<file path="src/rtl/div_pkg.sv">
// div_pkg: shared state encoding, default width and counter sizing for seq_divider.
package div_pkg;
    localparam logic [1:0] IDLE = 2'b00;
    localparam logic [1:0] LOAD = 2'b01;
    localparam logic [1:0] ITER = 2'b10;
    localparam logic [1:0] DONE = 2'b11;
    localparam int DEFAULT_WIDTH = 4;
    function automatic int clog2(input int n);
        int r;
        r = 0;
        while ((1 << r) < n) r++;
        return (r < 1) ? 1 : r;
    endfunction
endpackage

</file>
<file path="src/rtl/seq_divider_ctrl.sv">
// seq_divider_ctrl: FSM and step counter sequencing the divider datapath.
module seq_divider_ctrl
    import div_pkg::*;
#(
    parameter int WIDTH     = DEFAULT_WIDTH,
    parameter bit ZERO_EXIT = 1'b0
) (
    input  logic clock,
    input  logic reset,
    input  logic start,
    input  logic zero,
    output logic busy,
    output logic done,
    output logic accept,
    output logic load,
    output logic step,
    output logic finish
);
    localparam int CW = clog2(WIDTH);
    logic [1:0]    state, state_nxt;
    logic [CW-1:0] cnt;
    always_ff @(posedge clock or posedge reset) begin
        if (reset) begin
            state <= IDLE;
            cnt   <= '0;
        end else begin
            state <= state_nxt;
            cnt   <= load ? CW'(WIDTH - 1) : step ? cnt - CW'(1) : cnt;
        end
    end
    always_comb begin
        state_nxt = state;
        case (state)
            IDLE:    state_nxt = start ? LOAD : IDLE;
            LOAD:    state_nxt = (ZERO_EXIT && zero) ? DONE : ITER;
            ITER:    state_nxt = (cnt == '0) ? DONE : ITER;
            default: state_nxt = IDLE;
        endcase
    end
    // finish marks the edge entering DONE, where results are captured
    always_comb begin
        busy   = (state == LOAD) || (state == ITER);
        done   = state == DONE;
        accept = (state == IDLE) && start;
        load   = state == LOAD;
        step   = state == ITER;
        finish = state_nxt == DONE;
    end
endmodule

</file>
<file path="src/rtl/seq_divider.sv">
// seq_divider: sequential unsigned restoring divider with start/done handshake.
// Define SEQ_DIV_ZERO_CHECK_EN for an early zero-divisor exit and div_by_zero flag.
module seq_divider
    import div_pkg::*;
#(
    parameter int WIDTH = DEFAULT_WIDTH
) (
    input  logic             clock,
    input  logic             reset,
    input  logic             start,
    input  logic [WIDTH-1:0] dividend,
    input  logic [WIDTH-1:0] divisor,
    output logic             busy,
    output logic             done,
    output logic [WIDTH-1:0] quotient,
    output logic [WIDTH-1:0] remainder,
    output logic             div_by_zero
);
`ifdef SEQ_DIV_ZERO_CHECK_EN
    localparam bit ZERO_EXIT = 1'b1;
`else
    localparam bit ZERO_EXIT = 1'b0;
`endif
    logic             accept, load, step, finish;
    logic [WIDTH-1:0] r, q, d, q_nxt, r_nxt;
    logic [WIDTH:0]   sh, trial;
    seq_divider_ctrl #(.WIDTH(WIDTH), .ZERO_EXIT(ZERO_EXIT)) u_ctrl (
        .clock  (clock),
        .reset  (reset),
        .start  (start),
        .zero   (d == '0),
        .busy   (busy),
        .done   (done),
        .accept (accept),
        .load   (load),
        .step   (step),
        .finish (finish)
    );
    // R < D always holds between steps, so only the shifted value needs the extra bit
    assign sh    = {r, q[WIDTH-1]};
    assign trial = sh - {1'b0, d};
    assign r_nxt = trial[WIDTH] ? sh[WIDTH-1:0] : trial[WIDTH-1:0];
    assign q_nxt = {q[WIDTH-2:0], ~trial[WIDTH]};
    always_ff @(posedge clock or posedge reset) begin
        if (reset) begin
            r         <= '0;
            q         <= '0;
            d         <= '0;
            quotient  <= '0;
            remainder <= '0;
        end else begin
            if (accept) begin
                q <= dividend;
                d <= divisor;
            end
            if (load) r <= '0;
            if (step) begin
                r <= r_nxt;
                q <= q_nxt;
            end
            if (finish) begin
                quotient  <= step ? q_nxt : '1;
                remainder <= step ? r_nxt : q;
            end
        end
    end
`ifdef SEQ_DIV_ZERO_CHECK_EN
    logic dz;
    always_ff @(posedge clock or posedge reset) begin
        if (reset) dz <= 1'b0;
        else if (finish) dz <= !step;
    end
    assign div_by_zero = dz;
`else
    assign div_by_zero = 1'b0;
`endif
endmodule
</file>
<file path="config.mk">
export PLATFORM = asap7
export DESIGN_NAME = seq_divider
export DESIGN_NICKNAME = d
export VERILOG_FILES = /design/src/rtl/div_pkg.sv /design/src/rtl/seq_divider_ctrl.sv /design/src/rtl/seq_divider.sv
export SDC_FILE = /design/constraint.sdc
export NUM_CORES = 1
export LEC_CHECK = 0
export BUFFER_PORTS_ARGS = -buffer_cell BUFx3_ASAP7_75t_R
export CAP_MARGIN = 30
export CELL_PAD_IN_SITES_DETAIL_PLACEMENT = 0
export CELL_PAD_IN_SITES_GLOBAL_PLACEMENT = 1
export CORE_MARGIN = 1
export CORE_UTILIZATION = 38
export CORNER = TC
export DETAILED_ROUTE_END_ITERATION = 7
export GPL_ROUTABILITY_DRIVEN = 0
export PLACE_DENSITY = 0.77
export RECOVER_POWER = 25
export REMOVE_ABC_BUFFERS = 1
export SETUP_SLACK_MARGIN = 20.0
export SLEW_MARGIN = 20
export SYNTH_ARGS = -nofsm -noshare
export SYNTH_HDL_FRONTEND = slang
export SYNTH_SLANG_ARGS = --single-unit
</file>
<file path="constraint.sdc">
# times in ps, capacitances in fF
create_clock -name clock -period 410 [get_ports clock]
set_clock_uncertainty 10 [all_clocks]
set_input_delay 82 -clock clock [delete_from_list [all_inputs] [get_ports clock]]
set_output_delay 82 -clock clock [all_outputs]
set_load 0.5 [all_outputs]
</file>
# Word level (Yosys, flattened, before mapping)
# Index checks and enable logic that the tools add are counted.
# Widths: inputs -> output; s select.
# word_totals
regBits	24
out_inout_bits	11
word_cells	32
# classes
add_sub_neg	2
n_eq_ne	4
mux	12
bitwise_logic	1
reduce_logical	6
# op_table
op	count
$mux 4	7
$eq 2x2->1 const B	3
$pmux 2 s3	1
$sub 5x4->5	1
$logic_not 2->1	2
$mux 2	2
$reduce_bool 2->1	2
$eq 2x1->1 const B	1
$mux 1	2
$sub 2x1->2 const B	1
$logic_and 1x1->1	1
$logic_or 1x1->1	1
$not 1->1	1

# Logic depth before layout (Yosys ltp)
# Gate-level depths: netlist (run 1).
# depth
ltp_word	4
depth_mapped	9
mapped_depth_nobuf	9

# By module
# Synthesis (run 1) repeated with hierarchy kept, for this count alone.
# unflattened
hier_cells	157
hier_area_um2	21.739
# by_module_without_submodules
mod	instances	cells_per_inst	area_each_um2	seq_area_each_um2
seq_divider	1	129	18.035	7.582
seq_divider_ctrl	1	28	3.703	1.516

# Worst setup path after synthesis (run 1)
# Ideal clock, no wire load.
# synth_timing
path_kind	register to register
from	reg q[3]
to	reg r[3]
setup_time_ps	18.8
t_arrival_ps	315.2
t_required_ps	381.2
setup_slack_ps	66.0
path_stages_with_launch	9
path_buffers	0
synth_period_minus_slack_ps	344.0
cell_sequence	DFFASRHQNx1 > AND2x2 > FAx1 > OR2x2 > AO221x2 > AO21x2 > AND3x2 > XNOR2x1 > AO21x2
# synth_between
elab_chain_cells	3
# synth_lines
item	line	rtl
from (decl)	seq_divider.sv:25	logic [WIDTH-1:0] r, q, d, q_nxt, r_nxt;
from (signal assigned)	seq_divider.sv:53	q <= dividend;
from (signal assigned)	seq_divider.sv:59	q <= q_nxt;
$sub 5x4->5	seq_divider.sv:41	assign trial = sh - {1'b0, d};
$mux 4	seq_divider.sv:42	assign r_nxt = trial[WIDTH] ? sh[WIDTH-1:0] : trial[WIDTH-1:0];
$mux 4	seq_divider.sv:57	if (step) begin
to (signal assigned)	seq_divider.sv:58	r <= r_nxt;
to (decl)	seq_divider.sv:25	
# Every way passes these cells.
# A chain may end at the register's enable or synchronous reset.

# Worst setup path after layout (run 1)
# layout_timing
from	reg q[3]
to	reg remainder[3]
# layout_between
elab_chain_cells	3
# layout_lines
item	line	rtl
$sub 5x4->5	seq_divider.sv:41	
$mux 4	seq_divider.sv:42	
$mux 4 (*)	seq_divider.sv:63	remainder <= step ? r_nxt : q;
to (signal assigned)	seq_divider.sv:63	
to (decl)	seq_divider.sv:16	output logic [WIDTH-1:0] remainder,
# Every way passes the cells marked *; elsewhere a longest branch is shown, timed or not.

==> run summary, run 1 <==
For this block, the initial DRC count from the detailed router was 21. The maximum number of pins on one net before global-route repair is 25, and the simple-gate portion of the synthesized area is 17.8%. After synthesis, the netlist uses 30 different library cells. The final-stage net count was 191; the M3 wire length was 170 um. For this run, the number of standard cells in the final layout without fillers is 229.

Setup slack on the worst reg-to-reg path comes out at 45 ps. Setup repair after global routing left no endpoint under its margin. For this run, the top clock speed supported by timing is 2.74 GHz.

The wire-length estimate of the detail-placed layout is 261 um. Sequential cell area in the final layout: 9.10 um2. The region available for standard cell placement spans 49.7 um2. The detail-routed via count per cell works out to 5.45. For the via count of the first global-routing pass, the log shows 1232.

The worst hold slack was 34.8 ps; the full die area was 83.1 um2. In this run, synthesis produced a sequential element count of 24. Across every metal layer, demand over resource in global routing totals 5.52%. The capturing instance or port of the critical path was remainder[3]$_DFFE_PP0P_. The worst hold path was traced through 2 stages. In the final layout, the share of cells above drive strength 1 is 32.8%. The worst setup path is launched from a flop. The tools report the routed length on M4 as 25 um. Power spread over the standard cell area amounts to 18600 nW/um2.

After synthesis, the largest area contributor takes up 47.3% of total cell area. Each instance of the synthesized netlist takes up on average 0.145 um2. The synthesized design spends more area on one cell type than any other, namely DFFASRHQNx1_ASAP7_75t_R. The number of setup buffers added after CTS is 0. The worst setup path is captured at a flop. Buffers placed on the I/O ports in this run total 20. Synthesis handed over a netlist of 133 instances. Summing the areas of all fa, ha and maj instances in the mapped netlist gives 2.12% of the synthesized area. Of the synthesized area, sequential elements account for 47.3%. In this run the core area contains 26 standard-cell rows. The longest clock path from root to sink contains 2 buffers.

The first global-routing pass estimated 560 um of wire. Data on the critical path arrives at its endpoint at 390 ps. The run gives 1 as the total number of H-tree levels. The number of placed instances, taps included, is 225.

Relative to the synthesized area, the layout overhead comes to 23.0%. The logs give 0 for the total count of hold-check failures in the final report and 0 for the remaining antenna violation count after routing. The clock latency of the later-clocked register in the worst-skew pair is 50 ps.

The synthesized netlist devotes 21.2% of its cell area to compound gates. Final wirelength: 334 um. The tools report the overall overflow remaining after global route as 0. By area the synthesized netlist is led by DFFASRHQNx1_ASAP7_75t_R, AO21x1_ASAP7_75t_R, NAND2x1_ASAP7_75t_R. The worst reg2reg path depth works out to 8. The post-route fraction of the period consumed by the critical path was 89.1%. The class of the tightest hold or removal check is input pin to flop.

CTS saw 24 sinks. Launching instance or port of the critical path: q[3]$_DFFE_PP0P_. For this run, design rule violations remaining after detail routing come to 0. After Yosys synthesis, XOR and XNOR cells account for 4.32% of the synthesized area. TritonCTS built the clock tree.

The run gives 4 as the length of the first detailed-routing pass in iterations. Summed over all cells, the static leakage comes to 14.7 nW. The number of CTS-inserted buffers was 3. The logs give 0 for the number of max-slew violations in the final report and 1248 for the via count.

The M2 routed wirelength after detailed routing was 116 um. The maximum vdd ir drop was 3170 uV. The worst register-to-register path begins at q[3]$_DFFE_PP0P_.

Data on the critical path is required at its endpoint by 435 ps. The largest family of logic cells by synthesized area was compound AO/OA/AOI/OAI gates. The post-synthesis instance area was 19.2 um2; the average detailed-routed wire length per instance was 1.46 um. The worst path needs 365 ps of the cycle, external delays included.

The endpoint identified for the worst register-to-register timing path is remainder[3]$_DFFE_PP0P_. The type of the worst setup path was flop to flop. 22 I/O pins were placed.

The number of filler cells placed in the layout was 281. The logs give 1 for the count of synthesis-stage warnings from yosys and 38.8% for the effective utilization at floorplan. The die width came out at 9.12 um. The worst-margin pin slew is 207 ps, and the die extent in y is 9.12 um. Number of maximum-capacitance constraint violations: 0. The run finished with clean final reports. The setup-violating endpoint count in the final report was 0; the normalized max-slew margin was 35.4%. The library cells used most frequently in the layout, excluding fill and tap cells, are DFFASRHQNx1_ASAP7_75t_R, TIEHIx1_ASAP7_75t_R, BUFx3_ASAP7_75t_R, INVx1_ASAP7_75t_R, AO21x1_ASAP7_75t_R.

The clock transition at the registers of the reported paths was 43 ps. In this run, post-CTS hold repair placed 0 buffers. Along the worst path, the maximum fanout reaches 5. The highest routing layer actually used is M5.

The root buffer selected by CTS was BUFx2_ASAP7_75t_R. The tools report the diode insertion count for antenna repair as 0. The logs give 0 ps for the post-route setup TNS and 0 for the number of cells upsized or downsized after cts. The multi-input combinational cells in the finished layout cover a total of 8.75 um2.
-- registers in the layout (all words and copies together) (netlist names) --
name,flops
d,4
q,4
remainder,4
quotient,4
u_ctrl.state,2
r,4
u_ctrl.cnt,2
-- Yosys cell counts (all sizes together) --
master / count
OA21: 8
AO21: 20
AND3: 6
TIEHI: 1
INV: 20
OAI21: 1
XOR2: 1
NAND2: 13
OR2: 2
NOR2: 9
TIELO: 1
AOI22: 2
OA211: 1
NAND3: 1
BUF: 5
OAI22: 1
AO221: 1
AO32: 1
DFFASRHQN: 24
FA: 2
XNOR2: 4
AND2: 5
AOI21: 4
-- kinds of logic (layout without fill, tap and decap cells) --
logic type	after synthesis	in the layout
AO/OA/AOI/OAI	39	39
AND/OR/NAND/NOR	36	36
buffers and inverters	25	46
flip-flops	24	24
XOR/XNOR	5	5
adder cells (fa/ha/maj)	2	2
other	2	25
-- final cells by class --
| type | instances | area share (%) |
|---|---|---|
| Tap cell | 52 | 6.40 |
| Clock buffer | 4 | 1.66 |
| Tie cell | 25 | 4.62 |
| Sequential cell | 24 | 38.4 |
| Inverter | 20 | 3.88 |
| Timing Repair Buffer | 22 | 8.07 |
| Multi-Input combinational cell | 82 | 36.9 |
-- stage by stage --
stage	cell area, um2	util, %	setup slack, ps	power, mW
after floorplan	19.9	-	64.9	0.355
after global placement	23.3	46.9	57.5	0.402
after detailed placement	23.3	46.9	52.1	0.407
after CTS	23.7	47.7	43.3	0.443
after global routing	23.7	47.7	34.6	0.457
final	23.7	47.7	44.9	0.440
-- per-layer routing --
| layer | track usage (%) | vias up |
|---|---|---|
| M1 | - | 479 |
| M2 | 11.4 | 693 |
| M3 | 11.5 | 58 |
| M4 | 1.34 | 18 |
| M5 | 2.74 | 0 |
| M6 | 0 | 0 |
| M7 | 0 | - |
-- worst min path at each step --
stage	endpoint	slack, ps	startpoint
finish	d[2]$_DFFE_PP0P_	35	divisor[2]
global route	d[2]$_DFFE_PP0P_	32	divisor[2]
global placement	q[1]$_DFFE_PP0P_	52	q[1]$_DFFE_PP0P_
detailed placement	q[1]$_DFFE_PP0P_	55	q[1]$_DFFE_PP0P_
CTS	d[2]$_DFFE_PP0P_	34	divisor[2]
floorplan	q[1]$_DFFE_PP0P_	50	q[1]$_DFFE_PP0P_
-- worst max-delay path, stage by stage (launching register included) --
cell	delay [ps]
DFFASRHQNx1_ASAP7_75t_R	86
AND2x2_ASAP7_75t_R	34
FAx1_ASAP7_75t_R	37
OR2x2_ASAP7_75t_R	33
AO221x2_ASAP7_75t_R	35
AO21x2_ASAP7_75t_R	31
AND3x2_ASAP7_75t_R	33
XNOR2x1_ASAP7_75t_R	23
AO21x2_ASAP7_75t_R	25
-- report_power, final --
part | switching, mW | internal [mW] | total, mW
logic | 0.121 | 0.133 | 0.254
clock network | 0.0215 | 0.0158 | 0.0373
registers | 0.0303 | 0.118 | 0.148
Note: power is estimated with default switching activity, not from simulation.
==> run 2: changes to the inputs <==
Clock period 410 ps to 400 ps, I/O delays scaled along.
==> run 2 against run 1 <==
  * Worst setup slack improved by 10 ps
  * Sequential cell count stayed put
  * Sequential power about the same
  * Cell area is 0.37% higher
  * Utilization rose by 0.18 points
  * Largest power group unchanged
  * Final cell count increased by 0.44%
==> run summary, run 2 (synthesis results as in run 1) <==
The run finished with clean final reports. Core occupancy in the finished layout: 47.9%. Dividing the detail-routed wire length by the instance count gives 1.40 um. The worst hold path belongs to the class input pin to flop.

The type of element capturing the critical path was a flop. Type of the worst setup path: flop to flop. The maximum vdd ir drop is 3420 uV, and the register-to-register path setup slack is 55 ps. The number of maximum-capacitance constraint violations came out at 0. For the placed cell count, the log shows 226.

Traced cell by cell, the critical path runs through INVx1 -> AND2x2 -> FAx1 -> OR2x2 -> AO221x2 -> AO21x2 -> AND3x2 -> XNOR2x1 -> AO21x2. Counting along the longest clock path gives a buffer depth of 2. In this run the clock root is driven by a BUFx2_ASAP7_75t_R. The run gives 50 ps as the clock latency of the later-clocked register in the worst-skew pair. TritonCTS built the clock tree. Worst reg2reg path depth: 9. The via count of the first global-routing pass was 1240. Broken down by cell family, the worst path's largest delay share belongs to compound AO/OA/AOI/OAI gates. The most used cell along the critical path is AO21x2_ASAP7_75t_R. The signed area change from the synthesized netlist to the final layout works out to 23.5%. The power density relative to cell area works out to 19000 nW/um2.

The run gives 0 as the buffers inserted during post-CTS setup optimization. In this design, the stage delay of the slowest critical-path cell is 63 ps. Summed over all failing endpoints, the final setup total negative slack is 0 ps.

The number of max-slew violations in the final report is 0, and the fraction of layout cells with a size suffix above 1 is 33.1%. On the critical path, the stage with the largest delay is an instance of DFFASRHQNx1_ASAP7_75t_R. The total count of hold-check failures in the final report came out at 0. The tools report the capturing instance or port of the critical path as remainder[3]$_DFFE_PP0P_. The top cell types in the final layout, fill and taps aside, are DFFASRHQNx1_ASAP7_75t_R, TIEHIx1_ASAP7_75t_R, BUFx3_ASAP7_75t_R, INVx1_ASAP7_75t_R, AO21x1_ASAP7_75t_R. Data arrives at the worst endpoint at 368 ps. For this configuration, the core starts out at a cell density of 38.8%. The die is 9.12 um tall.

For this block, the routed nets add up to 323 um of wire. For this design the top-level I/O count stands at 22. Measured along the x axis, the die boundary spans 9.12 um. Counting buffers and inverters, the worst setup path is 9 cells deep. For this run, the top clock speed supported by timing is 2.90 GHz. The total number of H-tree levels is 1. Worst hold slack: 31.7 ps.

The run gives 0 as the count of hold buffers inserted by post-cts repair. Before antenna repair, the detailed router went through 2 iterations. For this design, the sink count on the clock tree is 24. For the static leakage, the log shows 14.8 nW. Entering global routing, the biggest net connects 25 pins. The worst hold path was traced through 2 stages. Number of filler cells placed in the layout: 271. The run gives 0.452 mW as the total power draw.

The overall routing resource usage was 5.43%. The diode insertion count for antenna repair is 0, and the placed cell area is 23.4 um2. The worst register-to-register path begins at d[0]$_DFFE_PP0P_. Clock-pin slew was measured on the worst setup and hold paths at 43 ps. The remaining antenna violation count after routing is 0, and the post-route minimum period is 345 ps.

Setup slack closes at 55.0 ps. The initial DRC count was 24. Setup repair after global routing left no endpoint under its margin. The run gives 0 as the setup-violating endpoint count in the final report. The total area inside the core boundary comes to 49.7 um2.

The total of buffers placed on input and output ports is 20, and the detail-routed via count per cell is 5.53. The worst setup path is launched from a flop. In the finished design, the share of the clock period the worst path needs comes to 86.2%.

The run gives 23.8 um2 as the post-route cell area. The number of placement rows is 26. Tracing the worst setup path back leads to its startpoint at d[0]$_DFFE_PP0P_. The logs give 83.1 um2 for the full die area and 230 for the count of non-filler cells in the finished layout. The worst path buffer plus inverter count came out at 1.

TritonCTS created 3 clock buffers. Number of cells upsized or downsized after cts: 0. The first global-routing pass estimated 558 um of wire. In the routed design, unresolved DRC markers number 0. In this run the tightest slew margin relative to its limit is 34.2%. At the worst endpoint, the required time is 423 ps. Before CTS, the worst setup slack after placement is 62.5 ps. The via count is 1272. For the pin with the worst max-slew slack, the measured transition is 210 ps.

Of all nets on the critical path, the largest fanout is 5. After global routing the overflow that remains totals 0. After legalization and detailed placement, the total HPWL measured 248 um. For this run, the post-layout net count is 192. The worst register-to-register path ends at remainder[3]$_DFFE_PP0P_.
run 2: cell types whose count changed in the layout (fill, tap and decap cells not counted):
cell	before	now
BUFx3_ASAP7_75t_R	21	22
run 2: routing by layer:
layer  part of all wire [%]  routed length, um  vias to the layer above  global-route usage, %
M1                        -                  -                      481                      -
M2                       38                124                      710                   12.0
M3                       48                155                       64                   10.5
M4                      7.1                 23                       17                   1.18
M5                      6.2                 20                        0                   2.95
M6                        0                  0                        0                      0
M7                        0                  0                        -                      0
run 2: where the power goes:
part	leakage, nW	switching (mW)	internal [mW]
registers	4.24	0.0289	0.121
clock network	0.443	0.0217	0.0162
logic	10.1	0.127	0.138
run 2: worst reg2reg max path, stage by stage, from the launching register on:
cell and delay (ps):
DFFASRHQNx1_ASAP7_75t_R 63, INVx1_ASAP7_75t_R 14, AND2x2_ASAP7_75t_R 24, FAx1_ASAP7_75t_R 36, OR2x2_ASAP7_75t_R 32, AO221x2_ASAP7_75t_R 35
AO21x2_ASAP7_75t_R 32, AND3x2_ASAP7_75t_R 33, XNOR2x1_ASAP7_75t_R 24, AO21x2_ASAP7_75t_R 26
run 2: how the worst min path moves through the flow:
| stage | from | to | slack [ps] |
|---|---|---|---|
| 3_3_place_gp | q[1]$_DFFE_PP0P_ | q[1]$_DFFE_PP0P_ | 52 |
| 4_1_cts | divisor[0] | d[0]$_DFFE_PP0P_ | 32 |
| 3_5_place_dp | q[1]$_DFFE_PP0P_ | q[1]$_DFFE_PP0P_ | 53 |
| 2_1_floorplan | q[1]$_DFFE_PP0P_ | q[1]$_DFFE_PP0P_ | 50 |
| 5_1_grt | divisor[0] | d[0]$_DFFE_PP0P_ | 30 |
| 6_report | divisor[0] | d[0]$_DFFE_PP0P_ | 32 |
run 2: area by class of cell:
cell class | instances | area (um2) | share of cell area, %
Sequential cell | 24 | 9.10 | 38.3
Multi-Input combinational cell | 82 | 8.75 | 36.8
Timing Repair Buffer | 23 | 2.00 | 8.40
Tap cell | 52 | 1.52 | 6.38
Tie cell | 25 | 1.09 | 4.60
Inverter | 20 | 0.919 | 3.87
Clock buffer | 4 | 0.394 | 1.66
==> run 3: changes to the inputs <==
Settings changed: CAP_MARGIN 30 to unset, PLACE_DENSITY 0.77 to unset, PLACE_DENSITY_LB_ADDON set to 0.1.
==> run 3 against run 2 <==
  * Sequential share of layout area increased by 0.17 points
  * Sequential power about the same
  * Combinational power about the same
  * Clock power decreased by 18%
  * Cell area decreased by 0.43%
  * Worst setup slack improved by 5.7 ps
  * Critical endpoint unchanged
  * Highest routed layer unchanged
==> run summary, run 3 (synthesis results as in run 1) <==
The run finished with clean final reports. The highest-delay cell along the critical path is DFFASRHQNx1_ASAP7_75t_R. The run gives 367 ps as the data arrival time of the critical path.

The placed cell area came out at 23.4 um2. The run gives 2 as the maximum root-to-sink buffer count. The core region is 49.7 um2. The critical path required time came out at 428 ps. The critical path is of the flop to flop type. The final layout contains 192 nets.

The routed design has 310 um of wire. The run gives 148 um as the M3 wire length. The worst setup path is launched from a flop. The number of antenna diodes in the final layout is 0.

Based on the critical path, the design can be clocked at up to 2.95 GHz. The routed length on M4 is 19 um, and the count of non-filler cells in the finished layout is 230. Entering global routing, the biggest net connects 25 pins.

Die width: 9.12 um. Setup repair after global routing left no endpoint under its margin. The path class of the tightest hold or removal check is input pin to flop. The tools report the via count as 1189. After detailed routing, the average wire length per cell comes to 1.35 um. The die extent in y is 9.12 um, and the fraction of layout cells with a size suffix above 1 is 33.1%.

The analysis attributes to cell leakage a power of 14.7 nW. The worst-case IR drop observed on VDD is 2730 uV. The root buffer cell chosen for the clock tree is BUFx2_ASAP7_75t_R. Leaving out fill and tap cells, the most frequent cells in the layout are DFFASRHQNx1_ASAP7_75t_R, TIEHIx1_ASAP7_75t_R, BUFx3_ASAP7_75t_R, INVx1_ASAP7_75t_R, AO21x1_ASAP7_75t_R.

The die covers 83.1 um2. Post-route minimum period: 339 ps. After detailed routing, the wire length on M2 is 133 um.

The signed area change from the synthesized netlist to the final layout was 23.0%; the total of buffers placed on input and output ports was 20. The clock net in this run drives a total of 24 sinks. The count of hold buffers inserted by post-cts repair is 0, and the overall overflow remaining after global route is 0.

The post-route fraction of the period consumed by the critical path works out to 84.8%. The via count of the first global-routing pass is 1185. The run gives 519 um as the first-pass GRT wire length. Summing all non-filler instances in the final layout gives an area of 23.7 um2.

In this run the count of I/O pins placed on the die edge is 22. Effective utilization at floorplan: 38.8%. The detail-routed via count per cell is 5.17, and the number of DRC violations after detailed routing is 0. Setup violations remaining at the end of the flow were counted as 0. The power density relative to cell area was 18700 nW/um2. Largest incremental delay on the critical path: 61 ps. In this run the tightest slew margin relative to its limit is 37.7%.

The total number of H-tree levels is 1, and the top fanout value on the critical path is 5. The total count of hold-check failures in the final report was 0; the overall routing resource usage was 5.14%. After detailed placement, the design holds a cell count of 226.

For the number of CTS-inserted buffers, the log shows 3. The type of element capturing the critical path is a flop. The logs give 26 for the number of placement rows and 0 ps for the post-route setup TNS.

The worst-margin pin slew is 199 ps. Traced cell by cell, the critical path runs through INVx1 -> AND2x2 -> FAx1 -> OR2x2 -> AO221x2 -> AO21x2 -> AND3x2 -> XNOR2x1 -> AO21x2. The cell type group with the largest total delay on the critical path was compound AO/OA/AOI/OAI gates. The number of max-slew violations in the final report was 0. The clock transition at the registers of the reported paths came out at 43 ps. The remaining antenna violation count after routing was 0. TritonCTS built the clock tree.

The length of the first detailed-routing pass in iterations is 2. For the number of cells upsized or downsized after cts, the log shows 0. The cell that appears most often on the critical path is AO21x2_ASAP7_75t_R. Post-CTS timing repair inserted 0 buffers for setup. The worst path buffer plus inverter count was 1; the number of maximum-capacitance constraint violations was 0. The final HPWL from detailed placement is 239 um, and the initial DRC count is 18. Clock latency on the worst-skew pair, taken at its later pin, is 50 ps.
==> run 3: where the power goes <==
| part | total (mW) | internal, mW | switching [mW] |
|---|---|---|---|
| clock | 0.0311 | 0.00888 | 0.0222 |
| sequential | 0.149 | 0.121 | 0.0280 |
| combinational | 0.263 | 0.138 | 0.125 |
| total | 0.443 | 0.268 | 0.175 |
==> run 3: path summary, 6_finish.rpt <==
check / slack (ps) / cells after the start / endpoint / from
max: 61 / 9 / remainder[3]$_DFFE_PP0P_ / d[0]$_DFFE_PP0P_
min: 32 / 2 / d[1]$_DFFE_PP0P_ / divisor[1]
max reg2reg: 61 / 9 / remainder[3]$_DFFE_PP0P_ / d[0]$_DFFE_PP0P_
min reg2reg: 51 / 1 / q[1]$_DFFE_PP0P_ / q[1]$_DFFE_PP0P_
max in group asynchronous: 282 / 2 / d[3]$_DFFE_PP0P_ / reset
min in group asynchronous: 64 / 2 / quotient[1]$_DFFE_PP0P_ / reset
==> run 3: worst reg2reg max path: stages, from the launching register on <==
cell and delay, ps:
DFFASRHQNx1_ASAP7_75t_R 61, INVx1_ASAP7_75t_R 14, AND2x2_ASAP7_75t_R 24, FAx1_ASAP7_75t_R 36, OR2x2_ASAP7_75t_R 32, AO221x2_ASAP7_75t_R 35, AO21x2_ASAP7_75t_R 32, AND3x2_ASAP7_75t_R 34
XNOR2x1_ASAP7_75t_R 23, AO21x2_ASAP7_75t_R 25
==> run 3: final cells by class <==
class / instances / area (um2)
Clock buffer: 3 / 0.219
Tap cell: 52 / 1.52
Timing Repair Buffer: 23 / 2.00
Multi-Input combinational cell: 82 / 8.75
Clock inverter: 1 / 0.0729
Inverter: 20 / 0.919
Tie cell: 25 / 1.09
Fill cell: 272 / 26.0
Sequential cell: 24 / 9.10
==> run 3: stage by stage <==
stage                     setup WS (ps)  util (%)  hold WS [ps]  total power, mW
final                              60.7      47.7          31.8            0.443
after detailed placement           63.6      47.1          54.2            0.417
after floorplan                    54.9         -          50.4            0.364
after CTS                          60.4      47.7          30.1            0.447
after global placement             67.3      47.1          52.5            0.415
after global routing               51.3      47.7          28.1            0.463
==> run 3: layer usage <==
| layer | track usage [%] | up-vias | part of all wire [%] |
|---|---|---|---|
| M6 | 0 | 0 | 0 |
| M4 | 1.59 | 10 | 6.1 |
| M7 | 0 | - | 0 |
| M2 | 11.6 | 661 | 43 |
| M5 | 1.93 | 0 | 2.9 |
| M3 | 10.0 | 34 | 48 |
| M1 | - | 484 | - |
